**src/rtl/vga_sync_gen.sv**
```systemverilog
// rtl/vga_sync_gen.sv - 640x480@60Hz VGA timing generator (pixel enable, h/v counters, syncs)
//
// Ports:
//   clk        system clock (100 MHz nominal)
//   rst        asynchronous active-low reset (0 = reset)
//   hsync      horizontal sync, active-low, registered
//   vsync      vertical sync, active-low, registered
//   video_on   high while (pixel_x, pixel_y) is inside the visible area
//   p_tick     one-clk pixel enable, once every CLK_DIV clocks
//   pixel_x    current horizontal count, 0..H_TOTAL-1
//   pixel_y    current vertical count, 0..V_TOTAL-1
//   frame_tick (only when VGA_FRAME_TICK_EN is defined) one-clk pulse on the
//              pixel tick that leaves the last visible pixel of the frame
//
// Optional feature macro: VGA_FRAME_TICK_EN
module vga_sync_gen #(
    parameter int CLK_DIV   = 4,
    parameter int H_DISPLAY = 640,
    parameter int H_FRONT   = 16,
    parameter int H_RETRACE = 96,
    parameter int H_BACK    = 48,
    parameter int V_DISPLAY = 480,
    parameter int V_FRONT   = 10,
    parameter int V_RETRACE = 2,
    parameter int V_BACK    = 33
) (
    input  logic       clk,
    input  logic       rst,
    output logic       hsync,
    output logic       vsync,
    output logic       video_on,
    output logic       p_tick,
    output logic [9:0] pixel_x,
`ifdef VGA_FRAME_TICK_EN
    output logic [9:0] pixel_y,
    output logic       frame_tick
`else
    output logic [9:0] pixel_y
`endif
);

    localparam int H_TOTAL = H_DISPLAY + H_FRONT + H_RETRACE + H_BACK;
    localparam int V_TOTAL = V_DISPLAY + V_FRONT + V_RETRACE + V_BACK;

    localparam logic [3:0] DIV_MAX  = 4'(CLK_DIV - 1);
    localparam logic [9:0] H_MAX    = 10'(H_TOTAL - 1);
    localparam logic [9:0] V_MAX    = 10'(V_TOTAL - 1);
    localparam logic [9:0] H_VIS    = 10'(H_DISPLAY);
    localparam logic [9:0] V_VIS    = 10'(V_DISPLAY);
    localparam logic [9:0] HS_START = 10'(H_DISPLAY + H_FRONT);
    localparam logic [9:0] HS_END   = 10'(H_DISPLAY + H_FRONT + H_RETRACE - 1);
    localparam logic [9:0] VS_START = 10'(V_DISPLAY + V_FRONT);
    localparam logic [9:0] VS_END   = 10'(V_DISPLAY + V_FRONT + V_RETRACE - 1);

    logic [3:0] div_cnt;
    logic [9:0] h_cnt;
    logic [9:0] v_cnt;
    logic [9:0] h_next;
    logic [9:0] v_next;
    logic       hsync_next;
    logic       vsync_next;
    logic       div_last;

    assign div_last = (div_cnt == DIV_MAX);

    // Next-state counters. The vertical counter only moves on the pixel tick
    // where the horizontal counter wraps, so (H_MAX,V_MAX) -> (0,0) is one step.
    always_comb begin
        h_next = h_cnt;
        v_next = v_cnt;
        if (p_tick) begin
            if (h_cnt == H_MAX) begin
                h_next = '0;
                if (v_cnt == V_MAX) begin
                    v_next = '0;
                end else begin
                    v_next = v_cnt + 10'd1;
                end
            end else begin
                h_next = h_cnt + 10'd1;
            end
        end
    end

    // Syncs are decoded from the next counts so the registered syncs change
    // on the same edge as pixel_x/pixel_y, with no pipeline skew.
    always_comb begin
        hsync_next = !((h_next >= HS_START) && (h_next <= HS_END));
        vsync_next = !((v_next >= VS_START) && (v_next <= VS_END));
    end

    always_ff @(posedge clk or negedge rst) begin
        if (!rst) begin
            div_cnt <= '0;
            p_tick  <= 1'b0;
            h_cnt   <= '0;
            v_cnt   <= '0;
            hsync   <= 1'b1;
            vsync   <= 1'b1;
        end else begin
            div_cnt <= div_last ? 4'd0 : div_cnt + 4'd1;
            p_tick  <= div_last;
            h_cnt   <= h_next;
            v_cnt   <= v_next;
            hsync   <= hsync_next;
            vsync   <= vsync_next;
        end
    end

`ifdef VGA_FRAME_TICK_EN
    // Registered alongside p_tick: the counters are stable during the div_last
    // cycle (p_tick is low then), so this fires together with the p_tick that
    // moves the position off the last visible pixel.
    always_ff @(posedge clk or negedge rst) begin
        if (!rst) begin
            frame_tick <= 1'b0;
        end else begin
            frame_tick <= div_last && (h_cnt == H_VIS - 10'd1) && (v_cnt == V_VIS - 10'd1);
        end
    end
`endif

    assign video_on = (h_cnt < H_VIS) && (v_cnt < V_VIS);
    assign pixel_x  = h_cnt;
    assign pixel_y  = v_cnt;

endmodule
```
**config.mk**
```make
export PLATFORM = asap7
export DESIGN_NAME = vga_sync_gen
export DESIGN_NICKNAME = d
export VERILOG_FILES = /design/src/rtl/vga_sync_gen.sv
export SDC_FILE = /design/constraint.sdc
export NUM_CORES = 1
export LEC_CHECK = 0
export BUFFER_PORTS_ARGS = -buffer_cell BUFx2_ASAP7_75t_R
export CELL_PAD_IN_SITES_DETAIL_PLACEMENT = 2
export CELL_PAD_IN_SITES_GLOBAL_PLACEMENT = 2
export CORE_MARGIN = 1.2
export CORE_UTILIZATION = 34
export CORNER = TC
export DETAILED_ROUTE_END_ITERATION = 10
export PLACE_DENSITY_LB_ADDON = 0.1
export SLEW_MARGIN = 40
export SYNTH_ARGS = -nofsm -noshare
export SYNTH_HDL_FRONTEND = slang
export SYNTH_SLANG_ARGS = --single-unit
```
**constraint.sdc**
```tcl
# times in ps, capacitances in fF
create_clock -name clk -period 280 [get_ports clk]
set_input_delay 14 -clock clk [delete_from_list [all_inputs] [get_ports clk]]
set_output_delay 14 -clock clk [all_outputs]
set_load 2 [all_outputs]
```
======== Yosys cells after proc, flatten, opt, wreduce, memory -nomap -nowiden ========
Index checks and enable logic that the tools add are counted.
operators by class
  $add $sub $neg .......................... 3
  $mul .................................... 0
  divide/modulo/power cells ............... 0
  order comparisons ....................... 6
  equality and inequality tests ........... 3
  shift-type cells ........................ 0
  multiplexer cells ....................... 6
  bitwise logic cells ..................... 0
  reduce and logical (&&, ||, !) cells .... 5
operators by type and width
  kind                     count
  $mux W10                 5
  $add A10 B1 Y10 const B  2
  $eq A10 B10 Y1 const B   2
  $ge A10 B10 Y1 const B   1
  $ge A10 B9 Y1 const B    1
  $le A10 B10 Y1 const B   1
  $le A10 B9 Y1 const B    1
  $lt A10 B10 Y1 const B   1
  $lt A10 B9 Y1 const B    1
  $add A4 B1 Y4 const B    1
  $eq A4 B2 Y1 const B     1
  $mux W4                  1
  $logic_and A1 B1 Y1      3
  $logic_not A1 Y1         2
storage, ports and cells
  flip-flop bits (word level) ............. 27
  bits in latches ......................... 0
  memory bits (writable) .................. 0
  memory bits (read-only) ................. 0
  bits of input ports ..................... 2
  memories kept ........................... 0

======== Logic depth before layout (Yosys ltp) ========
Gate-level depths: netlist of run 1.
  word-level depth ........................ 7
  depth in mapped cells ................... 8

======== Worst setup path after synthesis of run 1 ========
OpenSTA, ideal clock, no wires.
  path kind ............................... reg-to-reg
  start point ............................. register h_cnt[0] (netlist: pixel_x[0])
  end point ............................... register vsync
  data arrival time ....................... 312.9 ps
  data required time ...................... 271.5 ps
  setup slack ............................. -41.4 ps
  cell stages (with the launch flop) ...... 8
  buffers on the path ..................... 1
  cells stage by stage .................... DFFASRHQNx1 -> OR5x1 -> OR2x2 -> BUFx6f -> OR4x1 -> XNOR2x1 -> OR3x1 -> OR4x1
on the way
  word-level cells in the longest chain between the ends .. 6
  elaborated cells on any way between the ends .. 7
  classes of those cells .................. order compare (2); eq/ne (1); mux (2); reduce/logical (2)
ends and longest elaborated chain
  what                                                   RTL line  RTL
  from (decl)                                            56        logic [9:0] h_cnt;
  from (signal assigned)                                 103       h_cnt <= h_next;
  $eq A10 B10 Y1 (*)                                     72        if (h_cnt == H_MAX) begin
  $mux W10 (*)                                           72
  $mux W10 (*)                                           71        if (p_tick) begin
  $ge A10 B9 Y1 / $le A10 B9 Y1 (equally long branches)  89        vsync_next = !((v_next >= VS_START) && (v_next <= VS_END));
  $logic_and A1 B1 Y1 (*)                                89
  $logic_not A1 Y1 (*)                                   89
  via vsync_next                                         61        logic vsync_next;
  to (signal assigned)                                   106       vsync <= vsync_next;
  to (decl)                                              30        output logic vsync,
Mark *: on every way through the listed nets, which the timed path passes. The rest lies on a longest branch.

======== Worst setup path in the final report of run 1 ========
  start point ............................. register h_cnt[2] (netlist: pixel_x[2])
  end point ............................... register vsync
Same word-level chain as after synthesis.

==> results of run 1 <==
Yosys cell counts:
library cell   n  share of area [%]
AND2x2         6                2.5
AND3x1         4                1.7
AND4x1         4                2.0
AND5x1         2                1.1
AO21x1         3                1.3
AO32x1         1               0.56
AOI21x1        1               0.56
BUFx2          3                1.0
BUFx6f         1               0.70
DFFASRHQNx1   27                 49
INVx1         27                5.7
NAND2x1        4                1.7
NAND3x1        1               0.77
NOR2x1         6                2.5
NOR3x1         2                1.5
OA211x2        2                1.1
OA21x2         1               0.49
OAI21x1        4                2.2
OR2x2          6                2.5
OR3x1          7                2.9
OR4x1          8                3.9
OR5x1          4                2.2
TIEHIx1        1               0.21
XNOR2x1        1               0.84
XNOR2x2       11                8.5
XOR2x2         3                2.3
per-stage QoR:
stage          std cells  power (mW)  util (%)
5_1_grt              285       0.127      48.8
3_5_place_dp         275      0.0752      47.4
2_1_floorplan        166      0.0727         -
3_3_place_gp         275      0.0752      47.4
6_report             285       0.122      48.8
4_1_cts              284       0.123      48.6
flip-flops by register name, summed over array words and instances (netlist names):
signal   flops
pixel_x     10
pixel_y     10
div_cnt      4
vsync        1
p_tick       1
hsync        1
cell type report:
| cell class | count | area [µm²] |
|---|---|---|
| tap | 56 | 1.63 |
| sequential | 27 | 10.2 |
| multi-input combinational | 81 | 9.08 |
| clock buffer | 4 | 0.292 |
| timing repair buffer | 63 | 5.07 |
| inverter | 27 | 1.18 |
| fill | 412 | 30.1 |
| tie | 27 | 1.18 |
layer usage:
metal,vias up,GRT usage (%),wire (µm)
M6,0,0,0
M3,49,13.3,256
M7,-,0,0
M4,17,1.67,23
M2,922,12.1,193
M1,609,-,-
M5,0,1.53,12
power groups by stage:
stage	registers (mW)	clock network (mW)	logic [mW]
after global placement	0.0702	0	0.00496
after global routing	0.0674	0.0528	0.00707
after CTS	0.0675	0.0495	0.00625
after detailed placement	0.0702	0	0.00501
after floorplan	0.0702	0	0.00250
final	0.0675	0.0484	0.00644
cells by family (layout without fill, tap and decap cells):
logic type | Yosys count | in the layout | synth area share, %
compound gates | 12 | 12 | 6.23
buf+inv | 31 | 94 | 7.42
xor+xnor | 15 | 15 | 11.6
other cells | 1 | 27 | 0.210
simple gates | 54 | 54 | 25.4
flops | 27 | 27 | 49.1
worst min-delay path, cell delays in order:
cell	delay, ps
BUFx2	13
BUFx2	17
BUFx2	16
BUFx2	17
BUFx2	21
timing repair:
action,CTS,global route
hold buffers,5,0
gates resized for setup,1,1
pin swaps,3,4
setup endpoints to repair,3,4
endpoints found under the hold margin,27,0
setup buffers,0,1
worst paths after layout:
check / end / from / slack (ps)
max: vsync$_DFF_PN1_ / pixel_x[2]$_DFF_PN0_ / -16
max in group asynchronous: pixel_x[2]$_DFF_PN0_ / rst / 211
min in group clk: div_cnt[0]$_DFF_PN0_ / div_cnt[0]$_DFF_PN0_ / 59
min: hsync$_DFF_PN1_ / rst / 11
min reg2reg: div_cnt[0]$_DFF_PN0_ / div_cnt[0]$_DFF_PN0_ / 59
max reg2reg: vsync$_DFF_PN1_ / pixel_x[2]$_DFF_PN0_ / -16
==> impl_results.md, run 1 <==
- # H-tree levels: 1
- Most frequent cells in the layout: BUFx2 (34), BUFx3 (33), INVx1 (27), DFFASRHQNx1 (27), TIEHIx1 (27)
- GP Congestion: 0.543
- Max-cap violations: 0
- Cell Int Power: 0.0832 mW
- WHS: 11.4 ps
- Leakage power: 26.7 nW
- Crit Path Category: flop to flop
- Row count: 28
- Slew Viols, Final: 0
- Syn avg cell area: 0.149 µm²
- Clock sinks: 27
- Combinational power share: 5.3%
- CP peak stage delay: 69 ps
- CTS tree: done
- Diode count: 0
- RSZ-0062 raised after global routing: yes
- Most common cell after layout, fill and taps aside: BUFx2
- Clk pwr share: 39.6%
- DR vias/cell: 5.60
- Switch share: 31.9%
- Post-detail-place hpwl: 384 µm
- Pin count of the biggest net entering global routing: 26
- Post-Route WL: 485 µm
- Netlist cell types: 26
- DRC viols: 0
- First-pass iteration count of the detailed router: 2
- Final hold viol count: 0
- Worst Path Required: 330 ps
- CTS Buf Count: 3
- Final setup fails: 4
- Io pins: 26
- CP Capture Type: flop
- Global route total overflow: 0
- Syn Inst Count: 140
- WP buf/inv: 0
- Final Instance Area: 28.7 µm²
- Clock Skews: 4.57 ps
- Outcome: finished with violations
- Switching pwr: 0.0390 mW
- Area grow syn2layout: 37.6%
- Core Area: 58.8 µm²
- FF+latch count, synth: 27
- CP delay by family, top: simple AND/OR/NAND/NOR gates
- Clock Latency Late Sink: 51 ps
- R2r worst-path depth: 6
- Slowest library cell on the worst path: DFFASRHQNx1
- CP Cell Sequence: OR5x1 > OR2x2 > OR4x1 > OR2x2 > AO32x1 > OR4x1
- Period utilization: 106%
- Post-synthesis sequential area ratio: 49.1%
- Routed WL per cell: 1.70 µm
- Iteration-0 DRC Markers: 24
- DP Area: 27.9 µm²
- Maximum vdd drop: 1.37 mV
- Clock transition at the registers of the reported paths: 45 ps
- Die H: 10.2 µm
- Final net count: 232
- Relative slew slack: 63.8%
- Setup TNS: -23.9 ps
- Crit-path max FO: 4
- Layout cell share with drive strength beyond 1: 42.8%
- Place WS: -10.4 ps
- Vias in the first global route: 1,604
- Power Dens Cells: 4260 mW/mm²
- First-pass GRT wire length: 772 µm
- Syn Std Cell Area: 20.8 µm²
- Clk buf depth: 2
- Final WS setup: -15.9 ps
- Port Buf Inserts: 25
- Levels on crit path: 6
- Final Critical Period: 296 ps
- Gr usage total: 5.94%
- Synth warn: 1
- Violated checks: setup timing
- Seq pwr share: 55.2%
- HP Class: primary input to asynchronous set/reset pin
- Clock tree root buffer cell: BUFx2
- CP Launch Type: flop
- Die ar.: 105 µm²
- Via count: 1,597
- Worst-Margin Slew: 116 ps
- Die Wd: 10.2 µm
- Crit path DAT: 346 ps
- ANT nets after route: 0
- Starting density of the core: 35.4%
- Fmax: 3380 MHz
Power figures use the tool's default switching activity.
==> inputs of run 2 (changes only) <==
- CORE_UTILIZATION: 34 -> 38
- clock period: 280 -> 290 ps (I/O delays scaled with it)
==> run 2 against run 1 <==
Effect of this change:
- the flow still finishes with violations (setup timing)
- cell count shrank 2.1%
- clock skew grew 0.61 ps
- highest routed layer unchanged
- count of clock-buffer cells in the layout is the same
- sequential cell count is the same
- largest cell class unchanged
==> impl_results.md, run 2 (synthesized netlist as in run 1, its figures left out) <==
- Die Wd: 9.80 µm
- Final setup fails: 1
- Leakage power: 26.5 nW
- Crit-path max FO: 5
- FF-to-FF End: vsync$_DFF_PN1_
- Pin count of the biggest net entering global routing: 26
- Worst Path Required: 345 ps
- Clock Latency Late Sink: 52 ps
- Gr usage total: 6.58%
- Area grow syn2layout: 37.1%
- Filler instances: 375
- # H-tree levels: 1
- Violated checks: setup timing
- Outcome: finished with violations
- Final Critical Period: 291 ps
- Iteration-0 DRC Markers: 16
- Post-detail-place hpwl: 408 µm
- DR WL M3: 286 µm
- Layout cell share with drive strength beyond 1: 42.3%
- Final Instance Area: 28.6 µm²
- Period utilization: 100%
- Final hold viol count: 0
- GP Congestion: 0.556
- Global route total overflow: 0
- Via count: 1,615
- DP Area: 27.3 µm²
- ANT nets after route: 0
- Most common cell after layout, fill and taps aside: BUFx2
- Crit path DAT: 346 ps
- Port Buf Inserts: 25
- Die H: 9.80 µm
- Post-Route WL: 513 µm
- Vias in the first global route: 1,626
- R2r worst-path depth: 6
- Starting density of the core: 40.4%
- Crit Path Category: flop to flop
- DRC viols: 0
- Core Area: 51.6 µm²
- Worst-Margin Slew: 121 ps
- R2R setup slack: -1 ps
- Final WS setup: -1.27 ps
- Diode count: 0
- First-pass GRT wire length: 800 µm
- Die ar.: 96.1 µm²
- First-pass iteration count of the detailed router: 2
- Clock sinks: 27
- Maximum vdd drop: 2.06 mV
- M4 Routed Length: 26 µm
- Final net count: 230
- Power Dens Cells: 4560 mW/mm²
- WL M2: 191 µm
- Fmax: 3430 MHz
- DR vias/cell: 5.79
- CP Launch Type: flop
- Max-cap violations: 0
- Clk buf depth: 2
- Place WS: -9.08 ps
- Slew Viols, Final: 0
- Routed WL per cell: 1.84 µm
- Relative slew slack: 62.3%
- Reg2reg start: pixel_x[3]$_DFF_PN0_
- CTS tree: done
- Clock transition at the registers of the reported paths: 47 ps
- HP Class: primary input to asynchronous set/reset pin
- CP Capture Type: flop
- Clock tree root buffer cell: BUFx2
- Io pins: 26
- CTS Buf Count: 3
- Row count: 26
- Most frequent cells in the layout: BUFx2 (33), BUFx3 (31), INVx1 (27), DFFASRHQNx1 (27), TIEHIx1 (27)
- RSZ-0062 raised after global routing: yes
- Clock Skews: 5.17 ps
run 2: cell count changes in the layout (fill, tap and decap cells not counted):
cell,change
BUFx3,-2
AND3x1,+1
AND3x2,-1
BUFx10,+1
BUFx2,-1
NAND2x1,-1
NAND2x2,+1
run 2: power by group:
group	internal [mW]	switching [mW]
Sequential	0.0651	0
Combinational	0.00105	0.00520
Clock	0.0252	0.0335
Total	0.0914	0.0387
run 2: layout make-up:
type / count / area, µm² / area share [%]
multi-input combinational: 81 / 9.13 / 32.0
tie: 27 / 1.18 / 4.13
sequential: 27 / 10.2 / 35.8
inverter: 27 / 1.18 / 4.13
clock buffer: 4 / 0.423 / 1.48
tap: 52 / 1.52 / 5.31
timing repair buffer: 61 / 4.90 / 17.2
run 2: worst max path at each step:
stage                          from         endpoint  cells past startpoint
4_1_cts        pixel_x[3]$_DFF_PN0_  vsync$_DFF_PN1_                      6
3_5_place_dp   pixel_x[1]$_DFF_PN0_  vsync$_DFF_PN1_                      6
3_3_place_gp   pixel_x[3]$_DFF_PN0_  vsync$_DFF_PN1_                      6
6_report       pixel_x[3]$_DFF_PN0_  vsync$_DFF_PN1_                      6
2_1_floorplan  pixel_x[0]$_DFF_PN0_  vsync$_DFF_PN1_                      7
5_1_grt        pixel_x[3]$_DFF_PN0_  vsync$_DFF_PN1_                      6
run 2: metal layers:
| layer | track usage (%) | share of wire [%] | vias to the layer above |
|---|---|---|---|
| M1 | - | - | 605 |
| M2 | 12.9 | 37 | 923 |
| M3 | 15.2 | 56 | 71 |
| M4 | 1.92 | 5.1 | 16 |
| M5 | 1.51 | 1.8 | 0 |
| M6 | 0 | 0 | 0 |
| M7 | 0 | 0 | - |
run 2: worst max-delay path: stages (launching register included):
cell and delay (ps):
DFFASRHQNx1 70, OR5x1 57, OR2x2 33, OR4x1 40, OR2x2 25, AO32x1 32
OR4x1 38
run 2: timing repair:
action                                  4_1_cts  5_1_grt
setup buffers                                 3        1
gates resized for setup                       1        1
pin swaps                                     6        2
hold endpoints to repair                     27        0
endpoints found under the setup margin        3        2
hold buffers                                  5        0
run 2: per-stage QoR:
stage	setup TNS [ps]	hold WS, ps	total power [mW]	util, %	std cells
2_1_floorplan	-35.1	-12.2	0.0702	-	166
3_3_place_gp	-4.07	38.1	0.0725	53.0	266
3_5_place_dp	-9.08	38.3	0.0726	53.0	266
4_1_cts	0	8.92	0.131	55.1	278
5_1_grt	-14.0	8.70	0.135	55.4	279
6_report	-1.27	9.93	0.130	55.4	279
==> inputs of run 3 (changes only) <==
- ABC_AREA: default -> 1
- CORE_UTILIZATION: 38 -> 39
- RECOVER_POWER: default -> 100
==> run 3 against run 2 <==
Effect of this change:
- the run now ends clean
- critical path depth up 4
- worst setup slack better by 7.2 ps
- cell area rose by 22%
- non-clock buffer count fell by 1
- global-route usage up 0.21 points
- sequential cell count did not move
- wire length up 18%
- worst hold slack improved by 4.5 ps
- via count up 17%
- combinational power hardly changed
- count of clock-buffer cells in the layout is the same
- die area rose by 19%
- critical endpoint unchanged
==> impl_results.md, run 3 <==
- Outcome: finished clean
- M4 Routed Length: 33 µm
- Layout cell share with drive strength beyond 1: 37.1%
- Post-detail-place hpwl: 466 µm
- GP Congestion: 0.559
- Count leader, synth: INVx1
- FF+latch count, synth: 27
- Die H: 10.7 µm
- Largest cells by area after synthesis: DFFASRHQNx1 (38%), INVx1 (6.7%), XOR2x2 (6.5%), NOR2x1 (6.2%), NAND2x1 (5.5%)
- Setup TNS: 0 ps
- Leakage power: 31.1 nW
- Combinational family with the most area after synthesis: simple AND/OR/NAND/NOR gates
- Final hold viol count: 0
- DR vias/cell: 5.52
- ANT nets after route: 0
- R2r worst-path depth: 10
- CTS Buf Count: 3
- Most common cell after layout, fill and taps aside: INVx1
- Power Dens Cells: 3740 mW/mm²
- CP Capture Type: flop
- WHS: 14.5 ps
- Die Wd: 10.7 µm
- DR WL M3: 323 µm
- Syn avg cell area: 0.136 µm²
- # H-tree levels: 1
- Gr usage total: 6.79%
- DP Area: 32.6 µm²
- HP Class: primary input to asynchronous set/reset pin
- Worst-Margin Slew: 119 ps
- Clock sinks: 27
- Pin count of the biggest net entering global routing: 26
- Post-synthesis adder-cell area fraction: 0%
- Compound-Gate Fraction of Synth Area: 10.1%
- FF-to-FF End: vsync$_DFF_PN1_
- Period utilization: 98.0%
- Most used routing layer: M3
- Simple-Gate Fraction of Synth Area: 35.5%
- Crit Path Category: flop to flop
- Diode count: 0
- Post-synthesis sequential area ratio: 38.0%
- Place WS: 5.01 ps
- Post-Route WL: 607 µm
- First-pass GRT wire length: 966 µm
- Most frequent cells after synthesis: INVx1 (41), DFFASRHQNx1 (27), NOR2x1 (19)
- Die ar.: 115 µm²
- RSZ-0062 raised after global routing: yes
- Final Instance Area: 34.9 µm²
- Yosys top cell area share: 38.0%
- Crit path DAT: 316 ps
- Filler instances: 489
- Synth warn: 1
- Clk buf depth: 2
- Via count: 1,895
- Reg2reg start: pixel_y[1]$_DFF_PN0_
- Vias in the first global route: 1,957
- Fmax: 3520 MHz
- Port Buf Inserts: 25
- Yosys top cell by area: DFFASRHQNx1
- Syn Std Cell Area: 27.0 µm²
- Clock Skews: 7.82 ps
- Iteration-0 DRC Markers: 14
- Global route total overflow: 0
- Max-cap violations: 0
- Overall power: 0.131 mW
- M2 usage in global routing: 14.4%
- Clock tree root buffer cell: BUFx2
- Top FF cell, synth: DFFASRHQNx1
- M4 Use GR: 1.76%
- Worst Path Required: 322 ps
- First-pass iteration count of the detailed router: 4
- DRC viols: 0
- Final WS setup: 5.94 ps
- Netlist cell types: 27
- Area grow syn2layout: 29.5%
- Most frequent cells in the layout: INVx1 (40), BUFx2 (33), BUFx3 (28), DFFASRHQNx1 (27), TIEHIx1 (27)
- Final net count: 286
- Maximum vdd drop: 1.31 mV
- Final setup fails: 0
- CP Launch Type: flop
- R2R setup slack: 6 ps
- Xor/xnor share of the synthesized area: 7.14%
- Async SR Flop Fraction: 100%
- Slew Viols, Final: 0
- Clock Latency Late Sink: 54 ps
- WL M2: 234 µm
- CTS tree: done
- Row count: 30
- Core Area: 66.9 µm²
- Syn Inst Count: 198
- Final Critical Period: 284 ps
- Starting density of the core: 40.3%
- Global routing usage on M3: 14.8%
- Routed WL per cell: 1.77 µm
- Io pins: 26
- Crit-path max FO: 2
- Clock transition at the registers of the reported paths: 50 ps
- Relative slew slack: 62.8%
## run 3: changes by cell type in the layout (fill, tap and decap cells not counted), moves of 6 or more
cell	delta
NAND3x1	+7
OAI21x1	+7
NOR2x1	+14
NAND2x1	+13
OR4x1	-6
XNOR2x2	-10
AOI21x1	+8
INVx1	+13
NOR2x2	+8
XOR2x2	+8
## run 3: worst max-delay path by stage
stage,from,end,slack [ps],cells after the start
2_1_floorplan,pixel_x[4]$_DFF_PN0_,vsync$_DFF_PN1_,0.4,8
3_3_place_gp,pixel_x[0]$_DFF_PN0_,vsync$_DFF_PN1_,10,9
3_5_place_dp,pixel_x[7]$_DFF_PN0_,vsync$_DFF_PN1_,5,9
4_1_cts,pixel_x[0]$_DFF_PN0_,vsync$_DFF_PN1_,1,9
5_1_grt,pixel_y[1]$_DFF_PN0_,vsync$_DFF_PN1_,-2,10
6_report,pixel_y[1]$_DFF_PN0_,vsync$_DFF_PN1_,6,10
## run 3: timing repair
item	in CTS	in global routing
hold buffers	5	0
setup endpoints to repair	1	3
pin swaps	0	10
setup buffers	1	13
hold endpoints to repair	27	0
resized for setup	0	5
## run 3: area by class of cell
class	instances	area (µm²)	area share, %
well taps	60	1.75	5.01
repair buffers	60	4.90	14.0
flip-flops and latches	27	10.2	29.3
tie cells	27	1.18	3.38
clock buffers	4	0.423	1.21
multi-input cells	122	14.4	41.3
inverters	43	2.01	5.76
## run 3: logic make-up after synthesis
logic type                count (synthesis)
and+or+nand+nor                          86
buffers and inverters                    48
DFF                                      27
AOI/OAI and AO/OA                        24
xor gates and xnor gates                 12
other                                     1
## run 3: through the flow
step / utilization, % / instances
after floorplan: - / 224
after global placement: 48.7 / 320
after detailed placement: 48.7 / 320
after CTS: 50.0 / 330
after global routing: 52.2 / 343
final: 52.2 / 343
## run 3: layer usage
| layer | part of all wire (%) | vias up |
|---|---|---|
| M1 | - | 744 |
| M4 | 5.4 | 17 |
| M5 | 2.6 | 0 |
| M7 | 0 | - |
| M6 | 0 | 0 |
| M2 | 39 | 1069 |
| M3 | 53 | 65 |
## run 3: worst max-delay path, stage by stage (launching register included)
cell         delay, ps
DFFASRHQNx1         81
BUFx3               29
NAND2x1             14
INVx1               18
NAND2x1             15
NOR2x1              15
AOI21x1             15
AOI21x1             12
OAI21x1             22
NOR3x1              21
NAND3x1             21
## run 3: report_power, final
part	total, mW	switching, mW	internal [mW]
combinational	0.00629	0.00521	0.00105
clock	0.0593	0.0341	0.0252
sequential	0.0651	0	0.0651
total	0.131	0.0393	0.0914
